`src/rtl/mvm_pkg.sv`:
```
// Shared widths, saturation bounds, FSM state and result payload for the MVM
// result requantizer, plus the round/shift/relu/saturate function.
package mvm_pkg;

  localparam int unsigned B     = 8;
  localparam int unsigned IN_W  = 2 * B;
  localparam int unsigned OUT_W = 8;
  localparam int unsigned EXT_W = IN_W + 1;

  localparam logic signed [EXT_W-1:0] SAT_MAX = EXT_W'((1 << (OUT_W - 1)) - 1);
  localparam logic signed [EXT_W-1:0] SAT_MIN = ~SAT_MAX;

  typedef enum logic {
    IDLE    = 1'b0,
    CAPTURE = 1'b1
  } state_t;

  typedef struct packed {
    logic                    last;
    logic signed [OUT_W-1:0] q;
  } res_t;

  localparam int unsigned RES_W = $bits(res_t);

  // Round half up, arithmetic shift, optional ReLU, saturate; one extra bit
  // of headroom keeps the rounding add from wrapping.
  function automatic logic [OUT_W-1:0] requant(input logic [IN_W-1:0] s,
                                               input int unsigned     shift,
                                               input logic            relu);
    logic signed [EXT_W-1:0] r;
    logic signed [EXT_W-1:0] q;
    r = {s[IN_W-1], s};
    if (shift > 0) r = r + (EXT_W'(1) << (shift - 1));
    q = r >>> shift;
    if (relu && (q < 0)) q = '0;
    if (q > SAT_MAX) q = SAT_MAX;
    else if (q < SAT_MIN) q = SAT_MIN;
    return q[OUT_W-1:0];
  endfunction

endpackage

```
`src/rtl/mvm_sync_fifo.sv`:
```
// Synchronous FIFO with occupancy count and a drop strobe for writes that
// find it full; a same-cycle read frees the slot for the write.
module mvm_sync_fifo #(
  parameter int unsigned WIDTH = 9,
  parameter int unsigned DEPTH = 16,
  parameter bit          FWFT  = 1'b1
) (
  input  logic                   clk,
  input  logic                   reset,
  input  logic                   wr_en,
  input  logic [WIDTH-1:0]       wr_data,
  input  logic                   rd_en,
  output logic [WIDTH-1:0]       rd_data_c,
  output logic                   full,
  output logic                   empty,
  output logic [$clog2(DEPTH):0] count,
  output logic                   drop_c
);

  localparam int unsigned PTR_W = $clog2(DEPTH);
  localparam int unsigned CNT_W = PTR_W + 1;

  logic [WIDTH-1:0] mem [DEPTH];
  logic [PTR_W-1:0] wr_ptr;
  logic [PTR_W-1:0] rd_ptr;
  logic             rd;
  logic             wr;
  logic [CNT_W-1:0] count_nxt;

  always_comb begin
    rd        = rd_en && !empty;
    wr        = wr_en && (!full || rd);
    drop_c    = wr_en && full && !rd;
    count_nxt = count + CNT_W'(wr) - CNT_W'(rd);
  end

  // Storage is cleared on reset so the head reads as zero while empty.
  always_ff @(posedge clk or negedge reset) begin
    if (!reset) begin
      wr_ptr <= '0;
      rd_ptr <= '0;
      count  <= '0;
      empty  <= 1'b1;
      full   <= 1'b0;
      for (int i = 0; i < int'(DEPTH); i++) mem[i] <= '0;
    end else begin
      if (wr) begin
        mem[wr_ptr] <= wr_data;
        wr_ptr      <= wr_ptr + PTR_W'(1);
      end
      if (rd) rd_ptr <= rd_ptr + PTR_W'(1);
      count <= count_nxt;
      empty <= (count_nxt == '0);
      full  <= (count_nxt == CNT_W'(DEPTH));
    end
  end

  generate
    if (FWFT) begin : g_fwft
      assign rd_data_c = mem[rd_ptr];
    end else begin : g_reg
      logic [WIDTH-1:0] rdata_q;
      always_ff @(posedge clk or negedge reset) begin
        if (!reset) rdata_q <= '0;
        else if (rd) rdata_q <= mem[rd_ptr];
      end
      assign rd_data_c = rdata_q;
    end
  endgenerate

endmodule

```
`src/rtl/mvm_result_requant.sv`:
```
// Captures K serial MVM results after mvm_done, requantizes each one and
// re-streams them from a FWFT FIFO over valid/ready with a last marker.
module mvm_result_requant
  import mvm_pkg::*;
#(
  parameter int unsigned K          = 8,
  parameter int unsigned SHIFT      = 7,
  parameter bit          RELU_EN    = 1'b1,
  parameter int unsigned FIFO_DEPTH = 16
) (
  input  logic                    clk,
  input  logic                    reset,
  input  logic                    mvm_done,
  input  logic signed [IN_W-1:0]  mvm_data,
  output logic signed [OUT_W-1:0] out_data,
  output logic                    out_valid,
  input  logic                    out_ready,
  output logic                    out_last,
  output logic                    capturing,
  output logic                    overflow,
  output logic                    proto_err,
  input  logic                    clear_err
);

  localparam int unsigned IDX_W = (K > 1) ? $clog2(K) : 1;
  localparam int unsigned CNT_W = $clog2(FIFO_DEPTH) + 1;

  state_t           state;
  state_t           state_nxt;
  logic [IDX_W-1:0] idx;
  logic             sample_c;
  logic             last_c;
  logic             proto_evt_c;
  logic [IN_W-1:0]  s_reg;
  logic             s_valid;
  logic             s_last;
  res_t             wr_res;
  res_t             head;
  logic             drop_c;
  logic             fifo_full;
  logic             fifo_empty;
  logic [CNT_W-1:0] fifo_count;
  logic             unused_fifo;

  always_ff @(posedge clk or negedge reset) begin
    if (!reset) state <= IDLE;
    else        state <= state_nxt;
  end

  always_comb begin
    state_nxt = state;
    case (state)
      IDLE:    if (mvm_done) state_nxt = CAPTURE;
      CAPTURE: if (idx == IDX_W'(K - 1)) state_nxt = IDLE;
      default: state_nxt = IDLE;
    endcase
  end

  // A done pulse inside the window is flagged but never restarts the count.
  always_comb begin
    sample_c    = (state == CAPTURE);
    last_c      = sample_c && (idx == IDX_W'(K - 1));
    proto_evt_c = sample_c && mvm_done;
  end

  always_ff @(posedge clk or negedge reset) begin
    if (!reset) begin
      idx       <= '0;
      s_reg     <= '0;
      s_valid   <= 1'b0;
      s_last    <= 1'b0;
      capturing <= 1'b0;
      overflow  <= 1'b0;
      proto_err <= 1'b0;
    end else begin
      capturing <= (state_nxt == CAPTURE);
      s_valid   <= sample_c;
      if (sample_c) begin
        s_reg  <= mvm_data;
        s_last <= last_c;
        idx    <= last_c ? '0 : idx + IDX_W'(1);
      end
      overflow  <= drop_c | (overflow & ~clear_err);
      proto_err <= proto_evt_c | (proto_err & ~clear_err);
    end
  end

  always_comb begin
    wr_res.last = s_last;
    wr_res.q    = requant(s_reg, SHIFT, RELU_EN);
  end

  mvm_sync_fifo #(
    .WIDTH (RES_W),
    .DEPTH (FIFO_DEPTH),
    .FWFT  (1'b1)
  ) u_fifo (
    .clk       (clk),
    .reset     (reset),
    .wr_en     (s_valid),
    .wr_data   (wr_res),
    .rd_en     (out_ready),
    .rd_data_c (head),
    .full      (fifo_full),
    .empty     (fifo_empty),
    .count     (fifo_count),
    .drop_c    (drop_c)
  );

  assign out_valid   = ~fifo_empty;
  assign out_data    = head.q;
  assign out_last    = head.last;
  assign unused_fifo = ^{fifo_full, fifo_count};

endmodule

```
`config.mk`:
```
export PLATFORM = ihp-sg13g2
export DESIGN_NAME = mvm_result_requant
export DESIGN_NICKNAME = d
export VERILOG_FILES = /design/src/rtl/mvm_pkg.sv /design/src/rtl/mvm_sync_fifo.sv /design/src/rtl/mvm_result_requant.sv
export SDC_FILE = /design/constraint.sdc
export NUM_CORES = 1
export LEC_CHECK = 0
export ABC_AREA = 0
export ABC_CLOCK_PERIOD_IN_PS = 1900
export BUFFER_PORTS_ARGS = -buffer_cell sg13g2_buf_2
export CORE_ASPECT_RATIO = 0.5
export CORE_MARGIN = 18
export CORE_UTILIZATION = 60
export CTS_CLUSTER_SIZE = 5
export DETAILED_ROUTE_END_ITERATION = 7
export GPL_TIMING_DRIVEN = 0
export PLACE_DENSITY = 0.82
export REMOVE_ABC_BUFFERS = 1
export SETUP_SLACK_MARGIN = 0.15
export SLEW_MARGIN = 20
export SYNTH_ARGS = -nofsm -noshare
export SYNTH_HDL_FRONTEND = slang
export SYNTH_SLANG_ARGS = --single-unit
```
`constraint.sdc`:
```
create_clock -name clk -period 1.9 [get_ports clk]
set_clock_uncertainty 0.2 [all_clocks]
set_input_delay 0.285 -clock clk [delete_from_list [all_inputs] [get_ports clk]]
set_output_delay 0.285 -clock clk [all_outputs]
set_load 0.02 [all_outputs]
```
Word level (Yosys, flattened, before mapping)
Cells that the tools add are included.
{"block": "totals", "inputBits": 21, "register_bits": 183, "word_cells": 76}
{"block": "classes", "bitwise": 9, "n_reduce_logical": 12, "addsub": 6, "magnitude_cmp": 6, "eq_ne": 2, "muxes": 13}
{"cell": "bitwise mux 144 bit", "n": 1}
{"cell": "binary-select mux 9 bit (select 4 bit)", "n": 1}
{"cell": "demux 9 bit (select 4 bit)", "n": 1}
{"cell": "2-to-1 mux 9 bit", "n": 3}
{"cell": "adder 16 x 8 -> 17 bit (second input constant)", "n": 1}
{"cell": "greater-than comparator 17 x 8 -> 1 bit (second input constant)", "n": 1}
{"cell": "less-than comparator 17 x 8 -> 1 bit (second input constant)", "n": 1}
{"cell": "2-to-1 mux 17 bit", "n": 1}
{"cell": "2-to-1 mux 8 bit", "n": 2}
{"cell": "greater-or-equal comparator 5 bit (second input constant)", "n": 2}
{"cell": "less-than comparator 10 x 1 -> 1 bit (second input constant)", "n": 1}
{"cell": "inverter 4 -> 5 bit", "n": 2}
{"cell": "adder 4 x 1 -> 4 bit (second input constant)", "n": 2}
{"cell": "logical AND 1 bit", "n": 7}
{"cell": "adder 5 x 1 -> 5 bit", "n": 1}
{"cell": "equality test 5 bit (second input constant)", "n": 1}
{"cell": "zero test 5 bit", "n": 1}
{"cell": "less-than comparator 5 x 1 -> 1 bit (second input constant)", "n": 1}
{"cell": "subtractor 5 x 1 -> 5 bit", "n": 1}
{"cell": "adder 3 x 1 -> 3 bit (second input constant)", "n": 1}
{"cell": "equality test 3 bit (second input constant)", "n": 1}
{"cell": "zero test 1 bit", "n": 3}
{"cell": "2-to-1 mux 3 bit", "n": 1}
{"cell": "inverter 1 bit", "n": 3}
{"cell": "5 further kinds", "n": 8}

Logic depth before layout (Yosys ltp)
Gate-level depths: netlist of run 1.
{"block": "logic_depth", "word_depth": 7, "mapped_depth": 8, "ltp_nobuf": 6}

Cells and area by module
Synthesis of run 1 repeated with hierarchy kept, for this count alone.
{"block": "hier_totals", "cells_unflattened": 619, "area_unflattened_um2": 15266.0}
{"module": "mvm_sync_fifo", "seq_area_each_um2": 7789.2, "cells_each": 539, "area_per_inst_um2": 13691.2, "n_inst": 1}
{"module": "mvm_result_requant", "seq_area_each_um2": 881.8, "cells_each": 80, "area_per_inst_um2": 1574.9, "n_inst": 1}

Least setup slack after synthesis of run 1
No wires, ideal clock.
{"block": "synth_path", "path_kind": "flip-flop to output port", "from": "reg u_fifo.rd_ptr[0]", "to": "out out_data[5]", "stages_incl_launch_ff": 6, "slack_ps": 404, "n_path_buf": 2, "arrival_ps": 1011, "required_time_ps": 1415, "path_cell_list": "dfrbpq_1 -> buf_4 -> buf_2 -> mux4_1 -> a22oi_1 -> nand2_1"}
{"block": "synth_between", "elab_chain_cells": 4}
{"item": "start: declaration", "line_no": "mvm_sync_fifo.sv:25", "source": "logic [PTR_W-1:0] rd_ptr;"}
{"item": "start signal: assignment", "line_no": "mvm_sync_fifo.sv:51", "source": "if (rd) rd_ptr <= rd_ptr + PTR_W'(1);"}
{"item": "inverter 4 -> 5 bit (implied by the code)", "line_no": "mvm_sync_fifo.sv:60", "source": "assign rd_data_c = mem[rd_ptr];"}
{"item": "binary-select mux 9 bit (select 4 bit)", "line_no": "mvm_sync_fifo.sv:60"}
{"item": "2-to-1 mux 9 bit (implied by the code) (2 in a row)", "line_no": "mvm_sync_fifo.sv:60"}
{"item": "end: declaration", "line_no": "mvm_result_requant.sv:15", "source": "output logic signed [OUT_W-1:0] out_data,"}
Every way passes these cells. The select of a mux whose other input is x is not followed.

Worst setup path in the final report of run 1
{"block": "layout_path", "from": "reg u_fifo.rd_ptr[1]", "to": "out out_data[2]"}
Same word-level chain as after synthesis.

==> metrics.txt, run 1 <==
status complete, but fails checks; failing checks fanout limit, setup timing; clock root buffer master buf_8; crit-path most repeated cell buf_4; FF-to-FF End u_fifo.mem[136]; Synth area leader dfrbpq_1; switching share of power 27.0%; Cell Int Power 11500 µW; combinational power share 30.6%; nets 788; Bufs and invs on worst path 3; largest cells by area after synthesis dfrbpq_1 58%, mux4_1 8.9%, mux2_1 7.2%, o21ai_1 6.1%, nand2_1 5.6%; number of diodes 0; main combinational cell family by area after synthesis multiplexers; Max Buffers Root-to-Sink 3; Die Ht 143 µm; R2R Path Start s_reg[6]; final HPWL from detailed placement 17800 µm; dpl cell area 14000 µm²; Crit path max-delay family buffers and inverters; DR vias/cell 7.79; # port buffers 26; mux cell area share after synthesis 17.1%; Seq/Total Area, Yosys 57.7%; Critical Path Sink Type output port; Critical Path AT 1450 ps; Setup TNS Final -50.7 ps; fin crit share 102%; post-synthesis compound-gate area fraction 8.54%; Setup crit start u_fifo.rd_ptr[1]; antenna-violating nets left 0; Mapped Avg Cell Area 21.7 µm²; routed vias 5965; Die X 250 µm; Synth Warn # 1; post-synthesis simple-gate area fraction 9.84%; CTS sink count 161; Tap Count 0; switching power 4270 µW; xor and xnor area share after synthesis 1.80%; CTS tree done; synthesized area 13700 µm²; CTS buffer count 49; crit path cell chain buf_4 -> buf_4 -> mux4_1 -> a22oi_1 -> nand2_2 -> buf_8; area share of the largest cell type after synthesis 57.7%; crit path to out_data[2]; Reg power frac 46.2%; Mapped Cells 629; wire per inst 39.7 µm; library cells used by synthesis 33; VDD IR-drop max 10.4 mV; DR DRC count 0; num rows 28; global-route wire length before repair 44500 µm; max-fanout violation count 1; Max Cap Violations 0; TritonRoute pass-1 iters 5; final hold violation count 0; Crit-path slowest cell dfrbpq_2; Crit. path cell count 6; crit path max fanout 8; fin crit period 1930 ps; Critical Path RT 1410 ps; Slew @ Worst Pin 338 ps; pin count of the biggest net entering global routing 17; fin. max-slew vios 0; placer congestion estimate 0.471; max FFs per register 128; post-route worst setup slack -30.5 ps; R2R depth 6; power per cell area 974 nW/µm²; register-to-register setup slack 190 ps; worst hold path class input pin to asynchronous set/reset pin; clock share of power 23.2%; CP peak stage delay 230 ps; register bit total from synthesis 161; Syn-to-layout area delta 18.5%; RSZ-0062 raised after global routing true; slew margin rel. 86.5%; Post-Route WL 30400 µm; Setup Viol. Count Final 2; die footprint 35600 µm²; CORE AREA 22600 µm²; Highest Clock Rate 0.518 GHz; Post-Place Worst Slack -349 ps; worst skew pair latency 360 ps; GR Overflow Total 0; CTS H-Tree Depth 5; initial antenna violation count 0; vias in the first global route 5847; clock-pin slew on the worst setup and hold paths 20 ps; kind of critical path flip-flop to output port; Initial Util 60.6%; GRT Util Overall 11.1%; startpoint types flip-flop; Starting DRT DRC Count 612; share of cells above drive strength 1 15.9%; final cell utilization of the core 71.9%; design area 16200 µm²; Leak Pwr 0.566 µW; IO Count 34
==> area by class of cell <==
class	instances	area, µm²
Multi-Input combinational cell	396	5140
Tie cell	1	7.26
Clock buffer	49	1500
Fill cell	787	6340
Sequential cell	161	7890
Inverter	12	65.3
Clock inverter	1	5.44
Timing Repair Buffer	146	1610
==> repair_timing <==
item / CTS / global route
hold buffers: 12 / 1
gates resized for setup: 48 / 10
cloned: 0 / 0
endpoints found under the hold margin: 13 / 1
pin swaps: 6 / 5
setup endpoints to repair: 8 / 26
setup buffers: 5 / 4
==> metal layers <==
metal	wire length [µm]	global-route usage, %	part of all wire, %
Metal5	186	0	0.61
Metal4	2790	0.917	9.2
Metal3	12900	16.7	42
Metal2	14500	28.3	48
==> worst min-delay path by stage <==
stage	slack, ps	to	startpoint	cells past startpoint
3_5_place_dp	80	u_fifo.mem[51]	u_fifo.mem[51]	2
3_3_place_gp	70	idx[2]	idx[2]	1
6_report	80	u_fifo.rd_ptr[0]	reset	2
2_1_floorplan	60	idx[2]	idx[2]	1
4_1_cts	60	u_fifo.rd_ptr[0]	reset	2
5_1_grt	80	u_fifo.rd_ptr[0]	reset	2
==> synth_stat cells <==
library cell	count
a21o_1	3
a21oi_1	7
a21oi_2	6
a221oi_1	1
a22oi_1	12
and2_1	4
and3_1	2
and4_1	1
buf_1	14
buf_2	32
buf_4	9
buf_8	4
dfrbpq_1	161
inv_1	12
mux2_1	54
mux2_2	7
mux4_1	32
nand2_1	105
nand2b_1	4
nand3_1	15
nand3b_1	2
nand4_1	6
nor2_1	9
nor2_2	1
nor2b_1	4
nor3_1	4
nor3_2	3
nor4_1	1
o21ai_1	92
or2_1	4
tielo	1
xnor2_1	13
xor2_1	4
==> power groups by stage <==
stage	registers [µW]	clock network, µW	logic [µW]
floorplan	7280	0	2660
global placement	7510	0	3390
detailed placement	7200	0	3950
finish	7300	3660	4830
global route	7390	3810	5110
CTS	7200	3610	4460
==> kinds of logic (layout without fill, tap and decap cells) <==
group,after synthesis,after routing
and+or+nand+nor,165,165
DFF,161,161
AOI/OAI and AO/OA,121,121
muxes,93,93
buffers and inverters,71,208
xor gates and xnor gates,17,17
other,1,1
==> cell usage in the layout, fill, tap and decap left out, drive strengths merged <==
cell / count
nand4: 6
nand3: 15
mux4: 32
a221oi: 1
dfrbpq: 161
nor4: 1
and4: 1
nand3b: 2
and2: 4
mux2: 61
nor2b: 4
xnor2: 13
xor2: 4
nor3: 7
inv: 13
nand2b: 4
and3: 2
a21o: 3
tielo: 1
nor2: 10
a22oi: 12
or2: 4
nand2: 105
buf: 182
dlygate4sd3: 13
a21oi: 13
o21ai: 92
==> metrics by stage <==
step	std cells	hold WS (ps)	total power, µW
floorplan	570	60.6	9940
global placement	596	70.6	10900
detailed placement	694	77.6	11200
CTS	761	64.1	15300
global route	766	82.8	16300
finish	766	82.1	15800
(Power assumes the default switching activity.)
==> inputs of run 2 (changes only) <==
--- a/config.mk
+++ b/config.mk
@@ -10,11 +10,10 @@
 export BUFFER_PORTS_ARGS = -buffer_cell sg13g2_buf_2
 export CORE_ASPECT_RATIO = 0.5
 export CORE_MARGIN = 18
-export CORE_UTILIZATION = 60
+export CORE_UTILIZATION = 45
 export CTS_CLUSTER_SIZE = 5
 export DETAILED_ROUTE_END_ITERATION = 7
 export GPL_TIMING_DRIVEN = 0
-export PLACE_DENSITY = 0.82
 export REMOVE_ABC_BUFFERS = 1
 export SETUP_SLACK_MARGIN = 0.15
 export SLEW_MARGIN = 20
==> run 2 against run 1 <==
  * Clock power down 1%
  * Critical path depth unchanged
  * Power down 3.1%
  * Sequential share of layout area up 0.22 points
  * Utilization down 18 points
  * Die area up 26%
  * Largest power group unchanged
  * Highest routed layer is now Metal4
  * Combinational power down 7.2%
  * The flow finishes with violations (fanout limit)
==> metrics.txt, run 2 (synthesis results as in run 1) <==
most common cell after layout, fill and taps aside dfrbpq_1; fin. max-slew vios 0; final hold violation count 0; Max Cap Violations 0; crit path cell chain buf_16 -> buf_16 -> mux4_1 -> a22oi_1 -> nand2_2 -> buf_8; final cell utilization of the core 54.2%; DR vias/cell 6.88; Max Buffers Root-to-Sink 3; Initial Util 45.9%; top layer used by detailed routing Metal4; worst hold path class flip-flop to flip-flop; Critical Path AT 1410 ps; share of cells above drive strength 1 15.4%; CTS sink count 161; Critical Path Sink Type output port; dpl cell area 14000 µm²; Setup Viol. Count Final 0; Die Ht 159 µm; slew margin rel. 88.4%; CORE AREA 29800 µm²; WL Metal4 775 µm; final HPWL from detailed placement 19000 µm; fin crit share 99.9%; placer congestion estimate 0.451; Crit-path slowest cell dfrbpq_2; Syn-to-layout area delta 18.0%; Tap Count 0; GRT Util Overall 7.75%; CTS H-Tree Depth 5; fin crit period 1900 ps; Starting DRT DRC Count 292; worst skew pair latency 360 ps; Setup TNS Final 0 ps; Critical Path RT 1410 ps; wire per inst 33.6 µm; DR DRC count 0; power per cell area 947 nW/µm²; most frequent cells in the layout 159 x dfrbpq_1, 100 x nand2_1, 92 x o21ai_1; IO Count 34; clock-pin slew on the worst setup and hold paths 30 ps; Leak Pwr 0.992 µW; antenna-violating nets left 0; # port buffers 26; crit-path most repeated cell buf_16; Post-Place Cells 694; GR Overflow Total 0; nets 786; initial antenna violation count 0; design area 16100 µm²; CTS buffer count 49; routed vias 5254; Hold WS 82.5 ps; Layout Cells excl Fill 764; failing checks fanout limit; number of diodes 0; status complete, but fails checks; VDD IR-drop max 7.45 mV; Crit path max-delay family buffers and inverters; CP peak stage delay 230 ps; TritonRoute pass-1 iters 4; Slew @ Worst Pin 292 ps; die footprint 45000 µm²; CTS tree done; kind of critical path flip-flop to output port; Post-Route WL 25700 µm; Die X 283 µm; DR WL Metal3 12300 µm; startpoint types flip-flop; WL Metal2 12600 µm; max-fanout violation count 1; clock root buffer master buf_8; Highest Clock Rate 0.527 GHz; global-route wire length before repair 40500 µm; pin count of the biggest net entering global routing 17; crit path max fanout 7; num rows 32; Bufs and invs on worst path 3; vias in the first global route 5662; RSZ-0062 raised after global routing true; max FFs per register 128
run 2: path summary, 6_finish.rpt:
| kind | startpoint | to | slack, ps | cells after the start |
|---|---|---|---|---|
| max in group asynchronous | reset | idx[2] | 700 | 5 |
| setup reg to reg | s_reg[6] | u_fifo.mem[109] | 290 | 7 |
| hold reg to reg | u_fifo.mem[29] | u_fifo.mem[29] | 80 | 2 |
| min in group asynchronous | reset | u_fifo.mem[26] | 250 | 3 |
| setup / recovery | u_fifo.rd_ptr[0] | out_data[2] | 2 | 6 |
| hold / removal | u_fifo.mem[29] | u_fifo.mem[29] | 80 | 2 |
run 2: cell type report:
| type | count | area, µm² |
|---|---|---|
| tie cells | 1 | 7.26 |
| inverters | 12 | 65.3 |
| clock buffers | 49 | 1500 |
| flip-flops and latches | 161 | 7890 |
| multi-input cells | 396 | 5140 |
| repair buffers | 144 | 1530 |
| fillers | 1501 | 13600 |
| clock inverters | 1 | 5.44 |
run 2: repair_timing:
action | in CTS | in global routing
cloned | 0 | 0
pin swaps | 4 | 1
hold buffers | 12 | 1
resized for setup | 38 | 9
hold endpoints to repair | 13 | 1
endpoints found under the setup margin | 8 | 30
setup buffers | 5 | 2
run 2: metrics by stage:
| step | setup WS [ps] | power [µW] |
|---|---|---|
| detailed placement | -229 | 11200 |
| global placement | -937 | 11000 |
| finish | 1.78 | 15300 |
| floorplan | -380 | 9940 |
| global route | -70.8 | 16000 |
| CTS | 20.8 | 15200 |
run 2: worst register-to-register path, stage delays in order (launching register included):
cell	delay (ps)
dfrbpq_1	230
nand3_1	190
nor2_2	150
a221oi_1	110
or2_1	120
buf_1	150
buf_1	190
o21ai_1	130
run 2: report_power, final:
group | total, µW | switching, µW | internal, µW
sequential | 7190 | 581 | 6610
clock | 3620 | 1120 | 2490
combinational | 4480 | 2150 | 2330
run 2: metal layers:
metal	up-vias	global-route usage [%]
Metal1	2648	-
Metal2	2506	18.2
Metal3	100	13.2
Metal4	0	0.174
Metal5	-	0
